## src/rtl/wb_stage.sv

```systemverilog
// Writeback stage: captures one retiring instruction, waits for load data, drives the RF write port.
// Latency: 1 cycle capture-to-write for non-loads, >=2 for loads; ex_ready drops while a load waits.
module wb_stage #(
    parameter int XLEN = 32
) (
    input  logic            clk,
    input  logic            rst_n,
    input  logic            ex_valid,
    output logic            ex_ready,
    input  logic            ex_reg_write,
    input  logic [4:0]      ex_rd,
    input  logic [1:0]      ex_wb_sel,
    input  logic [2:0]      ex_funct3,
    input  logic [XLEN-1:0] ex_alu_result,
    input  logic [XLEN-1:0] ex_pc,
    input  logic            dmem_rvalid,
    input  logic [XLEN-1:0] dmem_rdata,
    output logic            rf_write_enable,
    output logic [4:0]      rf_write_address,
    output logic [XLEN-1:0] rf_write_data,
    output logic            fwd_valid,
    output logic [4:0]      fwd_rd,
    output logic [XLEN-1:0] fwd_data,
    output logic [31:0]     instret,
    output logic            err_unexpected_rvalid
);

    localparam logic [1:0] S_IDLE      = 2'd0;
    localparam logic [1:0] S_RETIRE    = 2'd1;
    localparam logic [1:0] S_LOAD_WAIT = 2'd2;

    localparam logic [1:0] WB_LOAD = 2'd1;
    localparam logic [1:0] WB_PC4  = 2'd2;

    logic [1:0]      state;
    logic            reg_write_q;
    logic [4:0]      rd_q;
    logic [1:0]      wb_sel_q;
    logic [2:0]      funct3_q;
    logic [XLEN-1:0] alu_q;
    logic [XLEN-1:0] pc_q;
    logic [XLEN-1:0] load_q;
    logic [31:0]     instret_q;
    logic            err_q;

    logic            capture;
    logic [7:0]      ld_byte;
    logic [15:0]     ld_half;
    logic [XLEN-1:0] ld_fmt;
    logic [XLEN-1:0] result;

    assign ex_ready = (state != S_LOAD_WAIT);
    assign capture  = ex_ready && ex_valid;

    // Formatting uses the captured address, since rvalid arrives after capture.
    always_comb begin
        ld_byte = dmem_rdata[7:0];
        case (alu_q[1:0])
            2'd0:    ld_byte = dmem_rdata[7:0];
            2'd1:    ld_byte = dmem_rdata[15:8];
            2'd2:    ld_byte = dmem_rdata[23:16];
            default: ld_byte = dmem_rdata[31:24];
        endcase
        ld_half = alu_q[1] ? dmem_rdata[31:16] : dmem_rdata[15:0];
        case (funct3_q)
            3'd0:    ld_fmt = {{(XLEN-8){ld_byte[7]}}, ld_byte};
            3'd4:    ld_fmt = {{(XLEN-8){1'b0}}, ld_byte};
            3'd1:    ld_fmt = {{(XLEN-16){ld_half[15]}}, ld_half};
            3'd5:    ld_fmt = {{(XLEN-16){1'b0}}, ld_half};
            default: ld_fmt = dmem_rdata;
        endcase
    end

    always_comb begin
        case (wb_sel_q)
            WB_LOAD: result = load_q;
            WB_PC4:  result = pc_q + 32'd4;
            default: result = alu_q;
        endcase
    end

    always_ff @(posedge clk or negedge rst_n) begin
        if (!rst_n) begin
            state <= S_IDLE;
        end else begin
            case (state)
                S_IDLE, S_RETIRE: begin
                    if (ex_valid)
                        state <= (ex_wb_sel == WB_LOAD) ? S_LOAD_WAIT : S_RETIRE;
                    else
                        state <= S_IDLE;
                end
                S_LOAD_WAIT: begin
                    if (dmem_rvalid)
                        state <= S_RETIRE;
                end
                default: state <= S_IDLE;
            endcase
        end
    end

    always_ff @(posedge clk or negedge rst_n) begin
        if (!rst_n) begin
            reg_write_q <= 1'b0;
            rd_q        <= '0;
            wb_sel_q    <= '0;
            funct3_q    <= '0;
            alu_q       <= '0;
            pc_q        <= '0;
        end else if (capture) begin
            reg_write_q <= ex_reg_write;
            rd_q        <= ex_rd;
            wb_sel_q    <= ex_wb_sel;
            funct3_q    <= ex_funct3;
            alu_q       <= ex_alu_result;
            pc_q        <= ex_pc;
        end
    end

    always_ff @(posedge clk or negedge rst_n) begin
        if (!rst_n)
            load_q <= '0;
        else if (state == S_LOAD_WAIT && dmem_rvalid)
            load_q <= ld_fmt;
    end

    // Every cycle spent in RETIRE retires exactly one instruction.
    always_ff @(posedge clk or negedge rst_n) begin
        if (!rst_n)
            instret_q <= '0;
        else if (state == S_RETIRE)
            instret_q <= instret_q + 32'd1;
    end

    always_ff @(posedge clk or negedge rst_n) begin
        if (!rst_n)
            err_q <= 1'b0;
        else if (dmem_rvalid && state != S_LOAD_WAIT)
            err_q <= 1'b1;
    end

    assign rf_write_enable       = (state == S_RETIRE) && reg_write_q && (rd_q != 5'd0);
    assign rf_write_address      = rd_q;
    assign rf_write_data         = result;
    assign fwd_valid             = rf_write_enable;
    assign fwd_rd                = rf_write_address;
    assign fwd_data              = rf_write_data;
    assign instret               = instret_q;
    assign err_unexpected_rvalid = err_q;

endmodule

```

## config.mk

```make
export PLATFORM = asap7
export DESIGN_NAME = wb_stage
export DESIGN_NICKNAME = d
export VERILOG_FILES = /design/src/rtl/wb_stage.sv
export SDC_FILE = /design/constraint.sdc
export NUM_CORES = 1
export LEC_CHECK = 0
export BUFFER_PORTS_ARGS = -buffer_cell BUFx4_ASAP7_75t_R
export CORE_ASPECT_RATIO = 1.1
export CORE_MARGIN = 0.75
export CORE_UTILIZATION = 30
export CORNER = WC
export DETAILED_ROUTE_END_ITERATION = 16
export SYNTH_ARGS = -nofsm -noshare
export SYNTH_HDL_FRONTEND = slang
export SYNTH_SLANG_ARGS = --single-unit
export TNS_END_PERCENT = 50
```

## constraint.sdc

```tcl
# times in ps, capacitances in fF
create_clock -name clk -period 690 [get_ports clk]
set_clock_uncertainty 20 [all_clocks]
set_input_delay 69 -clock clk [delete_from_list [all_inputs] [get_ports clk]]
set_output_delay 69 -clock clk [all_outputs]
set_load 2 [all_outputs]
```

======== Word-level counts from Yosys, hierarchy flattened ========
Cells that the tools add are included.
word-level totals
  register bits ........................... 142
  output and inout bits ................... 110
  logic and storage cells ................. 42
operators by class
  add/subtract/negate cells ............... 2
  equal/unequal tests ..................... 12
  mux-type cells .......................... 8
  reductions and logical operators ........ 10
operators by type and width
  kind                     count
  $pmux W32 S4             1
  $pmux W32 S2             1
  $add A32 B1 Y32 const B  1
  $add A32 B3 Y32 const B  1
  $pmux W8 S3              1
  $mux W16                 1
  $eq A2 B1 Y1 const B     4
  $eq A2 B2 Y1 const B     3
  $eq A3 B3 Y1 const B     2
  $mux W2                  3
  $logic_and A1 B1 Y1      5
  $reduce_bool A5 Y1       1
  $logic_not A2 Y1         2
  $ne A2 B2 Y1 const B     2
  $pmux W2 S2              1
  $eq A3 B1 Y1 const B     1
  $logic_not A3 Y1         1
  $reduce_or A2 Y1         1

======== Depth between registers and ports, before layout ========
Gate-level depths: netlist (run 1).
  word-level depth ........................ 4
  depth in mapped cells ................... 9
  mapped depth without buffers ............ 6

======== Least setup slack after synthesis (run 1) ========
No wires, ideal clock.
  path type ............................... register to output
  from .................................... register pc_q[2]
  to ...................................... output port rf_write_data[26]
  arrival time ............................ 516.4 ps
  required time ........................... 601.0 ps
  path slack .............................. 84.6 ps
  cell stages (with the launch flop) ...... 9
  path through ............................ DFFASRHQNx1 > OR5x1 > BUFx3 > OR4x1 > BUFx6f > OR3x1 > XOR2x2 > AO221x1 > BUFx2
on the way
  word-level cells in the longest chain between the ends .. 2
ends and longest elaborated chain
  what                    RTL line  RTL
  start, declared         41        logic [XLEN-1:0] pc_q;
  start signal, assigned  116       pc_q <= ex_pc;
  $add A32 B3 Y32         77        WB_PC4: result = pc_q + 32'd4;
  $pmux W32 S2            75        case (wb_sel_q)
  end, declared           20        output logic [XLEN-1:0] rf_write_data,
Every way passes these cells.

======== Worst setup path in the final report (run 1) ========
  from .................................... register pc_q[2]
  to ...................................... output port fwd_data[30]
on the way
  word-level cells in the longest chain between the ends .. 2
ends and longest elaborated chain
  what             RTL line  RTL
  $add A32 B3 Y32  77
  $pmux W32 S2     75
  end, declared    23        output logic [XLEN-1:0] fwd_data,
Every way passes these cells.

==> results of run 1 <==
==> per-layer routing <==
metal / share of wire, % / track usage [%]
M5: 3.4 / 2.64
M2: 37 / 19.5
M4: 9.4 / 2.85
M7: 0 / 0
M6: 0 / 0
M3: 50 / 18.4
==> area by class of cell <==
cell class              instances  area (µm²)
fillers                      2137         233
inverters                      87        3.83
flip-flops and latches        142        53.8
well taps                     156        4.55
multi-input cells             573        58.5
clock buffers                  20        3.85
clock inverters                12        1.66
repair buffers                433        39.0
tie cells                     142        6.21
==> synth_stat cells <==
master and number:
AO22x1 6, AND3x1 44, XNOR2x2 33, AO21x1 105, TIEHIx1 1, BUFx3 1
BUFx2 89, AO221x1 17, DFFASRHQNx1 142, BUFx6f 1, OR4x1 28, AND5x1 1
OAI22x1 2, OA21x2 28, NAND2x1 41, AOI21x1 17, OA222x2 1, OAI21x1 18
OA22x2 1, AOI211x1 3, AND2x2 36, OR2x2 13, XOR2x2 6, OA211x2 16
OR3x1 52, AOI22x1 13, INVx1 87, OR5x1 7, AND4x1 1, NOR2x1 77
AO32x1 7
==> worst max-delay path, delay by kind of cell (launching register included) <==
family | cells | cell delay (ps)
AO/OA/AOI/OAI | 1 | 41
buffers and inverters | 2 | 89
flip-flops | 1 | 96
AND/OR/NAND/NOR | 4 | 252
==> registers in the layout, summed over array words and instances, names as in the netlist <==
register / flops
alu_q: 32
load_q: 32
reg_write_q: 1
fwd_rd: 5
wb_sel_q: 2
err_unexpected_rvalid: 1
state: 2
instret: 32
pc_q: 32
funct3_q: 3
==> kinds of logic (layout without fill, tap and decap cells) <==
group           after synthesis  count (layout)  share of synthesized area (%)
xor+xnor                     39              39                           5.10
buf+inv                     178             552                           8.58
flops                       142             142                           43.9
simple gates                300             300                           21.9
other cells                   1             142                         0.0357
compound gates              234             234                           20.5
==> metrics by stage <==
step	cells	hold WS, ps	util, %	cell area, µm²	setup WS (ps)
6_report	1565	-4.82	42.3	171	-8.69
5_1_grt	1565	0.166	42.3	171	-26.7
4_1_cts	1550	0.171	41.9	170	-13.3
3_5_place_dp	1339	64.6	37.2	151	82.6
3_3_place_gp	1339	65.4	37.2	151	92.3
2_1_floorplan	1035	20.8	-	129	84.6
==> power breakdown <==
part,internal [mW],switching [mW]
Combinational,0.141,0.117
Clock,0.0994,0.0862
Sequential,0.197,0.0287
Total,0.437,0.232
==> what timing repair did <==
item | CTS | global route
pin swaps | 12 | 18
setup endpoints to repair | 46 | 42
setup buffers | 25 | 6
endpoints found under the hold margin | 173 | 10
hold buffers | 154 | 9
==> worst paths after layout <==
kind,to,from,slack [ps],depth (start not counted)
setup / recovery,fwd_data[30],pc_q[2],-9,7
hold / removal,load_q[15],rst_n,-5,4
setup reg to reg,instret[28],instret[5],151,5
hold reg to reg,load_q[9],load_q[9],66,1
max in group asynchronous,pc_q[26],rst_n,558,4
min in group clk,load_q[11],dmem_rdata[27],7,4
==> impl_metrics.tcl, run 1 <==
set metrics [dict create \
    status "complete, but fails checks" \
    violations "hold timing, setup timing" \
    start_util_pct 30.3 \
    firstDrtPassIters 4 \
    ys_ff_latch 142 \
    cts.sinks 142 \
    cpPeakStageDelay_ps 96 \
    yosysTopAreaCell "DFFASRHQNx1" \
    max_freq_mhz 1430 \
    yosys-top-cells-area "DFFASRHQNx1 (44%), AO21x1 (7.5%), NOR2x1 (5.5%)" \
    endpoint_kind "output pin" \
    syn_area_um2 123 \
    drtIter0Drc 258 \
    final_common_cell "BUFx2" \
    fin_hold_ws_ps -4.82 \
    wl_m2_um 1280 \
    netlist_instances 894 \
    area_delta_synth_final_pct 39.8 \
    diodes 0 \
    wl_um 3480 \
    max_cap_violations 0 \
    crit_chain "OR5x1, OR4x2, BUFx3, OR3x1, AND3x1, OA21x2, BUFx4" \
    cts_tree "done" \
    worstHoldPathType "primary input to asynchronous set/reset pin" \
    die_y_um 22.7 \
    first_global_vias 9590 \
    die_w_um 20.8 \
    timing_hold_violations_final 3 \
    slew_headroom_pct 15.1 \
    setup_viol 9 \
    core_um2 405 \
    layout_setup_ws_ps -8.69 \
    root_buffer "BUFx4" \
    drive_gt1_share_pct 43.1 \
    wl_m4_um 327 \
    setup_tns_ps -39.8 \
    wl_per_cell_um 2.22 \
    critPathLaunchType "flip-flop" \
    grt_usage_pct 8.88 \
    power.density_mw_per_mm2 3920 \
    slowest_stage "DFFASRHQNx1" \
    routabilityCongestion 0.559 \
    rows 78 \
    ant_nets 0 \
    path_clk_slew_ps 27 \
    cts_htree_levels 4 \
    drc_errors 0 \
    rsz0062_at_grt "yes" \
    grt_pass1_wl_um 5200 \
    critPathMaxFanout 6 \
    clk_latency_ps 127 \
    cp.required_ps 601 \
    p_leak_nw 1830 \
    vias_per_cell 6.63 \
    cts_made_buffers 17 \
    yosysUniqueCellTypes 31 \
    ir_drop_uv 1680 \
    grt_max_degree 84 \
    ys_seq_area_share_pct 43.9 \
    die_area_um2 472 \
    io_pins 221 \
    layout_common_cells "BUFx2 (200), BUFx4 (196), DFFASRHQNx1 (142), TIEHIx1 (142), AO21x1 (103)" \
    crit_type "flip-flop to output pin" \
    hpwlAfterDp_um 2640 \
    report.final.slew_viol_count 0 \
    arrival_ps 610 \
    tightest_slew_ps 272 \
    cts_buffer_depth 2 \
    port_buffers 220 \
    grt_overflow 0 \
    avgSynthCellArea_um2 0.137 \
    synth_top_area_share_pct 43.9 \
    wl_m3_um 1750 \
    dr_total_vias 10400 \
    fin_crit_ps 699 \
    period_share_pct 101 \
    finalPower_mw 0.672 \
    fin_nets 1507 \
    yosysWarningCount 1 \
]
Power figures use the tool's default switching activity.
==> inputs of run 2 (changes only) <==
--- a/config.mk
+++ b/config.mk
@@ -6,11 +6,14 @@
 export NUM_CORES = 1
 export LEC_CHECK = 0
 export BUFFER_PORTS_ARGS = -buffer_cell BUFx4_ASAP7_75t_R
+export CELL_PAD_IN_SITES_DETAIL_PLACEMENT = 1
+export CELL_PAD_IN_SITES_GLOBAL_PLACEMENT = 1
 export CORE_ASPECT_RATIO = 1.1
 export CORE_MARGIN = 0.75
 export CORE_UTILIZATION = 30
 export CORNER = WC
 export DETAILED_ROUTE_END_ITERATION = 16
+export PLACE_DENSITY_LB_ADDON = 0.1
 export SYNTH_ARGS = -nofsm -noshare
 export SYNTH_HDL_FRONTEND = slang
 export SYNTH_SLANG_ARGS = --single-unit
==> impl_metrics.tcl, run 2 (same netlist as run 1, synthesis figures left out) <==
set metrics [dict create \
    power.switching_mw 0.218 \
    placed_cells 1341 \
    wl_per_cell_um 2.34 \
    drc_errors 0 \
    status "complete, but fails checks" \
    grt_max_degree 74 \
    cts_htree_levels 4 \
    p_leak_nw 1840 \
    grt_pass1_wl_um 5500 \
    cts_buffer_depth 2 \
    power.density_mw_per_mm2 3890 \
    violations "setup timing" \
    final_common_cell "BUFx2" \
    timing_hold_violations_final 0 \
    period_share_pct 103 \
    intPower_mw 0.447 \
    combPwrFrac_pct 39.0 \
    slew_headroom_pct 20.6 \
    layout_common_cells "BUFx2 (209), BUFx4 (196), DFFASRHQNx1 (142), TIEHIx1 (142), AO21x1 (104)" \
    critPathMaxFanout 7 \
    dr_total_vias 10300 \
    area_delta_synth_final_pct 39.8 \
    grt_usage_pct 9.49 \
    worstHoldPathType "primary input to flip-flop" \
    wl_um 3680 \
    diodes 0 \
    post-route-util_pct 42.4 \
    max_cap_violations 0 \
    firstDrtPassIters 4 \
    fin_crit_ps 711 \
    cts_tree "done" \
    first_global_vias 9894 \
    path_clk_slew_ps 22 \
    tightest_slew_ps 254 \
    drive_gt1_share_pct 43.1 \
    seq_power_share_pct 33.8 \
    max_freq_mhz 1410 \
    die_y_um 22.7 \
    crit_type "flip-flop to output pin" \
    setup_viol 20 \
    finalNonFillerCells 1571 \
    port_buffers 220 \
    rsz0062_at_grt "yes" \
    fill_cells 2674 \
    fin_nets 1514 \
    core_um2 405 \
    root_buffer "BUFx4" \
    critPathLaunchType "flip-flop" \
    io_pins 221 \
    start_util_pct 30.3 \
    setup_tns_ps -284 \
    die_area_um2 472 \
    routabilityCongestion 0.584 \
    fin_hold_ws_ps 9.30 \
    drtIter0Drc 243 \
    switching_share_pct 32.7 \
    vias_per_cell 6.53 \
    ir_drop_uv 1350 \
    layout_setup_ws_ps -21.4 \
    hpwlAfterDp_um 2790 \
    report.final.slew_viol_count 0 \
    grt_overflow 0 \
    cts_made_buffers 17 \
    arrival_ps 622 \
    cts.sinks 142 \
    ant_nets 0 \
    cp.required_ps 601 \
    endpoint_kind "output pin" \
    rows 78 \
    clk_latency_ps 127 \
    pwr-share-clk_pct 27.2 \
    die_w_um 20.8 \
]
-- run 2: changes by cell type in the layout (fill, tap and decap cells not counted), sizes merged --
cell | previous run | this run
CKINVDC | 2 | 0
BUF | 453 | 467
INV | 97 | 91
-- run 2: area by class of cell --
class / count / area [µm²] / share of cell area (%)
tap: 156 / 4.55 / 2.65
sequential: 142 / 53.8 / 31.4
clock inverter: 4 / 0.306 / 0.179
clock buffer: 27 / 4.67 / 2.72
multi-input combinational: 573 / 58.4 / 34.1
tie: 142 / 6.21 / 3.62
timing repair buffer: 440 / 39.7 / 23.1
inverter: 87 / 3.81 / 2.22
-- run 2: timing repair --
item	in CTS	in global routing
endpoints found under the setup margin	40	42
cloned	0	0
pin swaps	11	13
hold buffers	158	22
endpoints found under the hold margin	163	22
setup buffers	15	4
-- run 2: metal layers --
metal / wire (µm) / GRT usage [%] / up-vias / share of wire (%)
M1: - / - / 3893 / -
M2: 1460 / 20.7 / 5787 / 40
M3: 1870 / 19.9 / 448 / 51
M4: 231 / 2.86 / 125 / 6.3
M5: 127 / 2.84 / 0 / 3.5
M6: 0 / 0 / 0 / 0
M7: 0 / 0 / - / 0
-- run 2: per-stage QoR --
step                      area, µm²  setup slack (ps)  total power, mW
after CTS                       169             -24.4            0.669
after global placement          151              75.3            0.469
final                           172             -21.4            0.667
after floorplan                 129              84.6            0.389
after detailed placement        151              72.9            0.470
after global routing            172             -40.5            0.695
-- run 2: worst paths after layout --
| kind | startpoint | slack [ps] | cells past startpoint | end |
|---|---|---|---|---|
| max | pc_q[2] | -21 | 6 | fwd_data[28] |
| min | ex_pc[31] | 9 | 4 | pc_q[31] |
| max reg2reg | instret[5] | 154 | 5 | instret[28] |
| min reg2reg | load_q[14] | 64 | 1 | load_q[14] |
| max in group asynchronous | rst_n | 545 | 5 | load_q[24] |
| min in group asynchronous | rst_n | 27 | 5 | load_q[8] |
-- run 2: power by group through the flow --
| stage | registers [mW] | logic, mW | clock network (mW) |
|---|---|---|---|
| after floorplan | 0.224 | 0.165 | 0 |
| after global placement | 0.230 | 0.239 | 0 |
| after detailed placement | 0.230 | 0.239 | 0 |
| after CTS | 0.226 | 0.258 | 0.185 |
| after global routing | 0.228 | 0.274 | 0.192 |
| final | 0.226 | 0.260 | 0.181 |
-- run 2: critical path: stages (launching register included) --
cell and delay [ps]:
DFFASRHQNx1 96, OR5x1 103, OR4x2 96, OR3x1 58
XOR2x2 51, AO221x1 52, BUFx4f 35
==> inputs of run 3 (changes only) <==
--- a/config.mk
+++ b/config.mk
@@ -5,6 +5,7 @@
 export SDC_FILE = /design/constraint.sdc
 export NUM_CORES = 1
 export LEC_CHECK = 0
+export ABC_CLOCK_PERIOD_IN_PS = 690
 export BUFFER_PORTS_ARGS = -buffer_cell BUFx4_ASAP7_75t_R
 export CELL_PAD_IN_SITES_DETAIL_PLACEMENT = 1
 export CELL_PAD_IN_SITES_GLOBAL_PLACEMENT = 1
@@ -13,6 +14,7 @@
 export CORE_UTILIZATION = 30
 export CORNER = WC
 export DETAILED_ROUTE_END_ITERATION = 16
+export HOLD_SLACK_MARGIN = 10.0
 export PLACE_DENSITY_LB_ADDON = 0.1
 export SYNTH_ARGS = -nofsm -noshare
 export SYNTH_HDL_FRONTEND = slang
==> impl_metrics.tcl, run 3 (same netlist as run 1, synthesis figures left out) <==
set metrics [dict create \
    wl_um 3750 \
    drc_errors 0 \
    path_clk_slew_ps 23 \
    placed_cells 1341 \
    violations "setup timing" \
    finalNonFillerCells 1646 \
    design_area_um2 177 \
    cts_tree "done" \
    routabilityCongestion 0.584 \
    power.density_mw_per_mm2 3810 \
    rows 78 \
    crit_type "flip-flop to output pin" \
    tightest_slew_ps 256 \
    cts_made_buffers 17 \
    wl_per_cell_um 2.28 \
    cts.sinks 142 \
    cp.required_ps 601 \
    arrival_ps 621 \
    setup_viol 19 \
    first_global_vias 10200 \
    timing_hold_violations_final 0 \
    placed_area_um2 151 \
    p_leak_nw 1920 \
    place_ws_ps 72.9 \
    cts_htree_levels 4 \
    worstHoldPathType "primary input to flip-flop" \
    cpPeakStageDelay_ps 102 \
    layout_setup_ws_ps -20.0 \
    grt_usage_pct 9.60 \
    max_cap_violations 0 \
    max_freq_mhz 1410 \
    fill_cells 2749 \
    critPathMaxFanout 7 \
    firstDrtPassIters 4 \
    period_share_pct 103 \
    die_w_um 20.8 \
    ff2ff_setup_slack_ps 136 \
    die_y_um 22.7 \
    clk_latency_ps 127 \
    io_pins 221 \
    drtIter0Drc 221 \
    slew_headroom_pct 20.0 \
    diodes 0 \
    start_util_pct 30.3 \
    grt_pass1_wl_um 5580 \
    area_delta_synth_final_pct 44.5 \
    root_buffer "BUFx4" \
    drive_gt1_share_pct 46.0 \
    status "complete, but fails checks" \
    port_buffers 220 \
    fin_nets 1589 \
    hpwlAfterDp_um 2790 \
    critPathLaunchType "flip-flop" \
    finalPower_mw 0.675 \
    post-route-util_pct 43.8 \
    layout_common_cells "BUFx2 (283), BUFx4 (195), DFFASRHQNx1 (142), TIEHIx1 (142), AO21x1 (104)" \
    die_area_um2 472 \
    ant_nets 0 \
    dr_total_vias 10600 \
    grt_overflow 0 \
    slowest_stage "OR5x1" \
    ir_drop_uv 1340 \
    rsz0062_at_grt "yes" \
    report.final.slew_viol_count 0 \
    core_um2 405 \
    crit_chain "OR5x1, OR4x2, OR3x1, XOR2x2, AO221x1, BUFx6f" \
    vias_per_cell 6.45 \
    endpoint_kind "output pin" \
    final_common_cell "BUFx2" \
    cts_buffer_depth 2 \
    fin_crit_ps 710 \
    grt_max_degree 74 \
]
[run 3: changes by cell type in the layout (fill, tap and decap cells not counted), sizes merged]
cell  change
BUF      +75
[run 3: power breakdown]
group,total [mW],internal [mW],switching [mW]
Sequential,0.226,0.197,0.0286
Clock,0.182,0.108,0.0734
Combinational,0.268,0.148,0.119
[run 3: repair_timing]
item / 4_1_cts / 5_1_grt
setup endpoints to repair: 40 / 41
cloned: 0 / 0
pin swaps: 11 / 15
setup buffers: 15 / 2
endpoints found under the hold margin: 178 / 38
hold buffers: 219 / 38
[run 3: area by class of cell]
class / count / area (µm²) / area share, %
clock buffer: 27 / 4.67 / 2.63
timing repair buffer: 515 / 45.4 / 25.6
inverter: 87 / 3.81 / 2.15
tie: 142 / 6.21 / 3.51
tap: 156 / 4.55 / 2.57
multi-input combinational: 573 / 58.4 / 33.0
clock inverter: 4 / 0.306 / 0.173
sequential: 142 / 53.8 / 30.4
[run 3: metrics by stage]
stage,setup TNS [ps],hold slack (ps)
4_1_cts,-275,10.0
2_1_floorplan,0,20.8
3_3_place_gp,0,64.6
5_1_grt,-983,10.1
3_5_place_dp,0,64.6
6_report,-256,19.0
[run 3: worst paths after layout]
path / startpoint / endpoint / depth (start not counted)
setup / recovery: pc_q[6] / fwd_data[26] / 6
hold / removal: ex_alu_result[19] / alu_q[19] / 4
setup reg to reg: state[1] / pc_q[15] / 8
hold reg to reg: load_q[14] / load_q[14] / 1
max in group asynchronous: rst_n / load_q[24] / 5
min in group asynchronous: rst_n / load_q[8] / 5
[run 3: worst max-delay path, delay by kind of cell, from the launching register on]
family                 cells  cell delay [ps]
AND/OR/NAND/NOR            3              259
buffers and inverters      1               33
AO/OA/AOI/OAI              1               52
XOR/XNOR                   1               51
flip-flops                 1               95
[run 3: routing by layer]
layer  GRT usage (%)  routed length [µm]  vias to the layer above
M2              20.8                1480                     5999
M1                 -                   -                     4043
M5              2.73                 121                        0
M6                 0                   0                        0
M3              20.4                1930                      453
M4              2.77                 220                      127
M7                 0                   0                        -
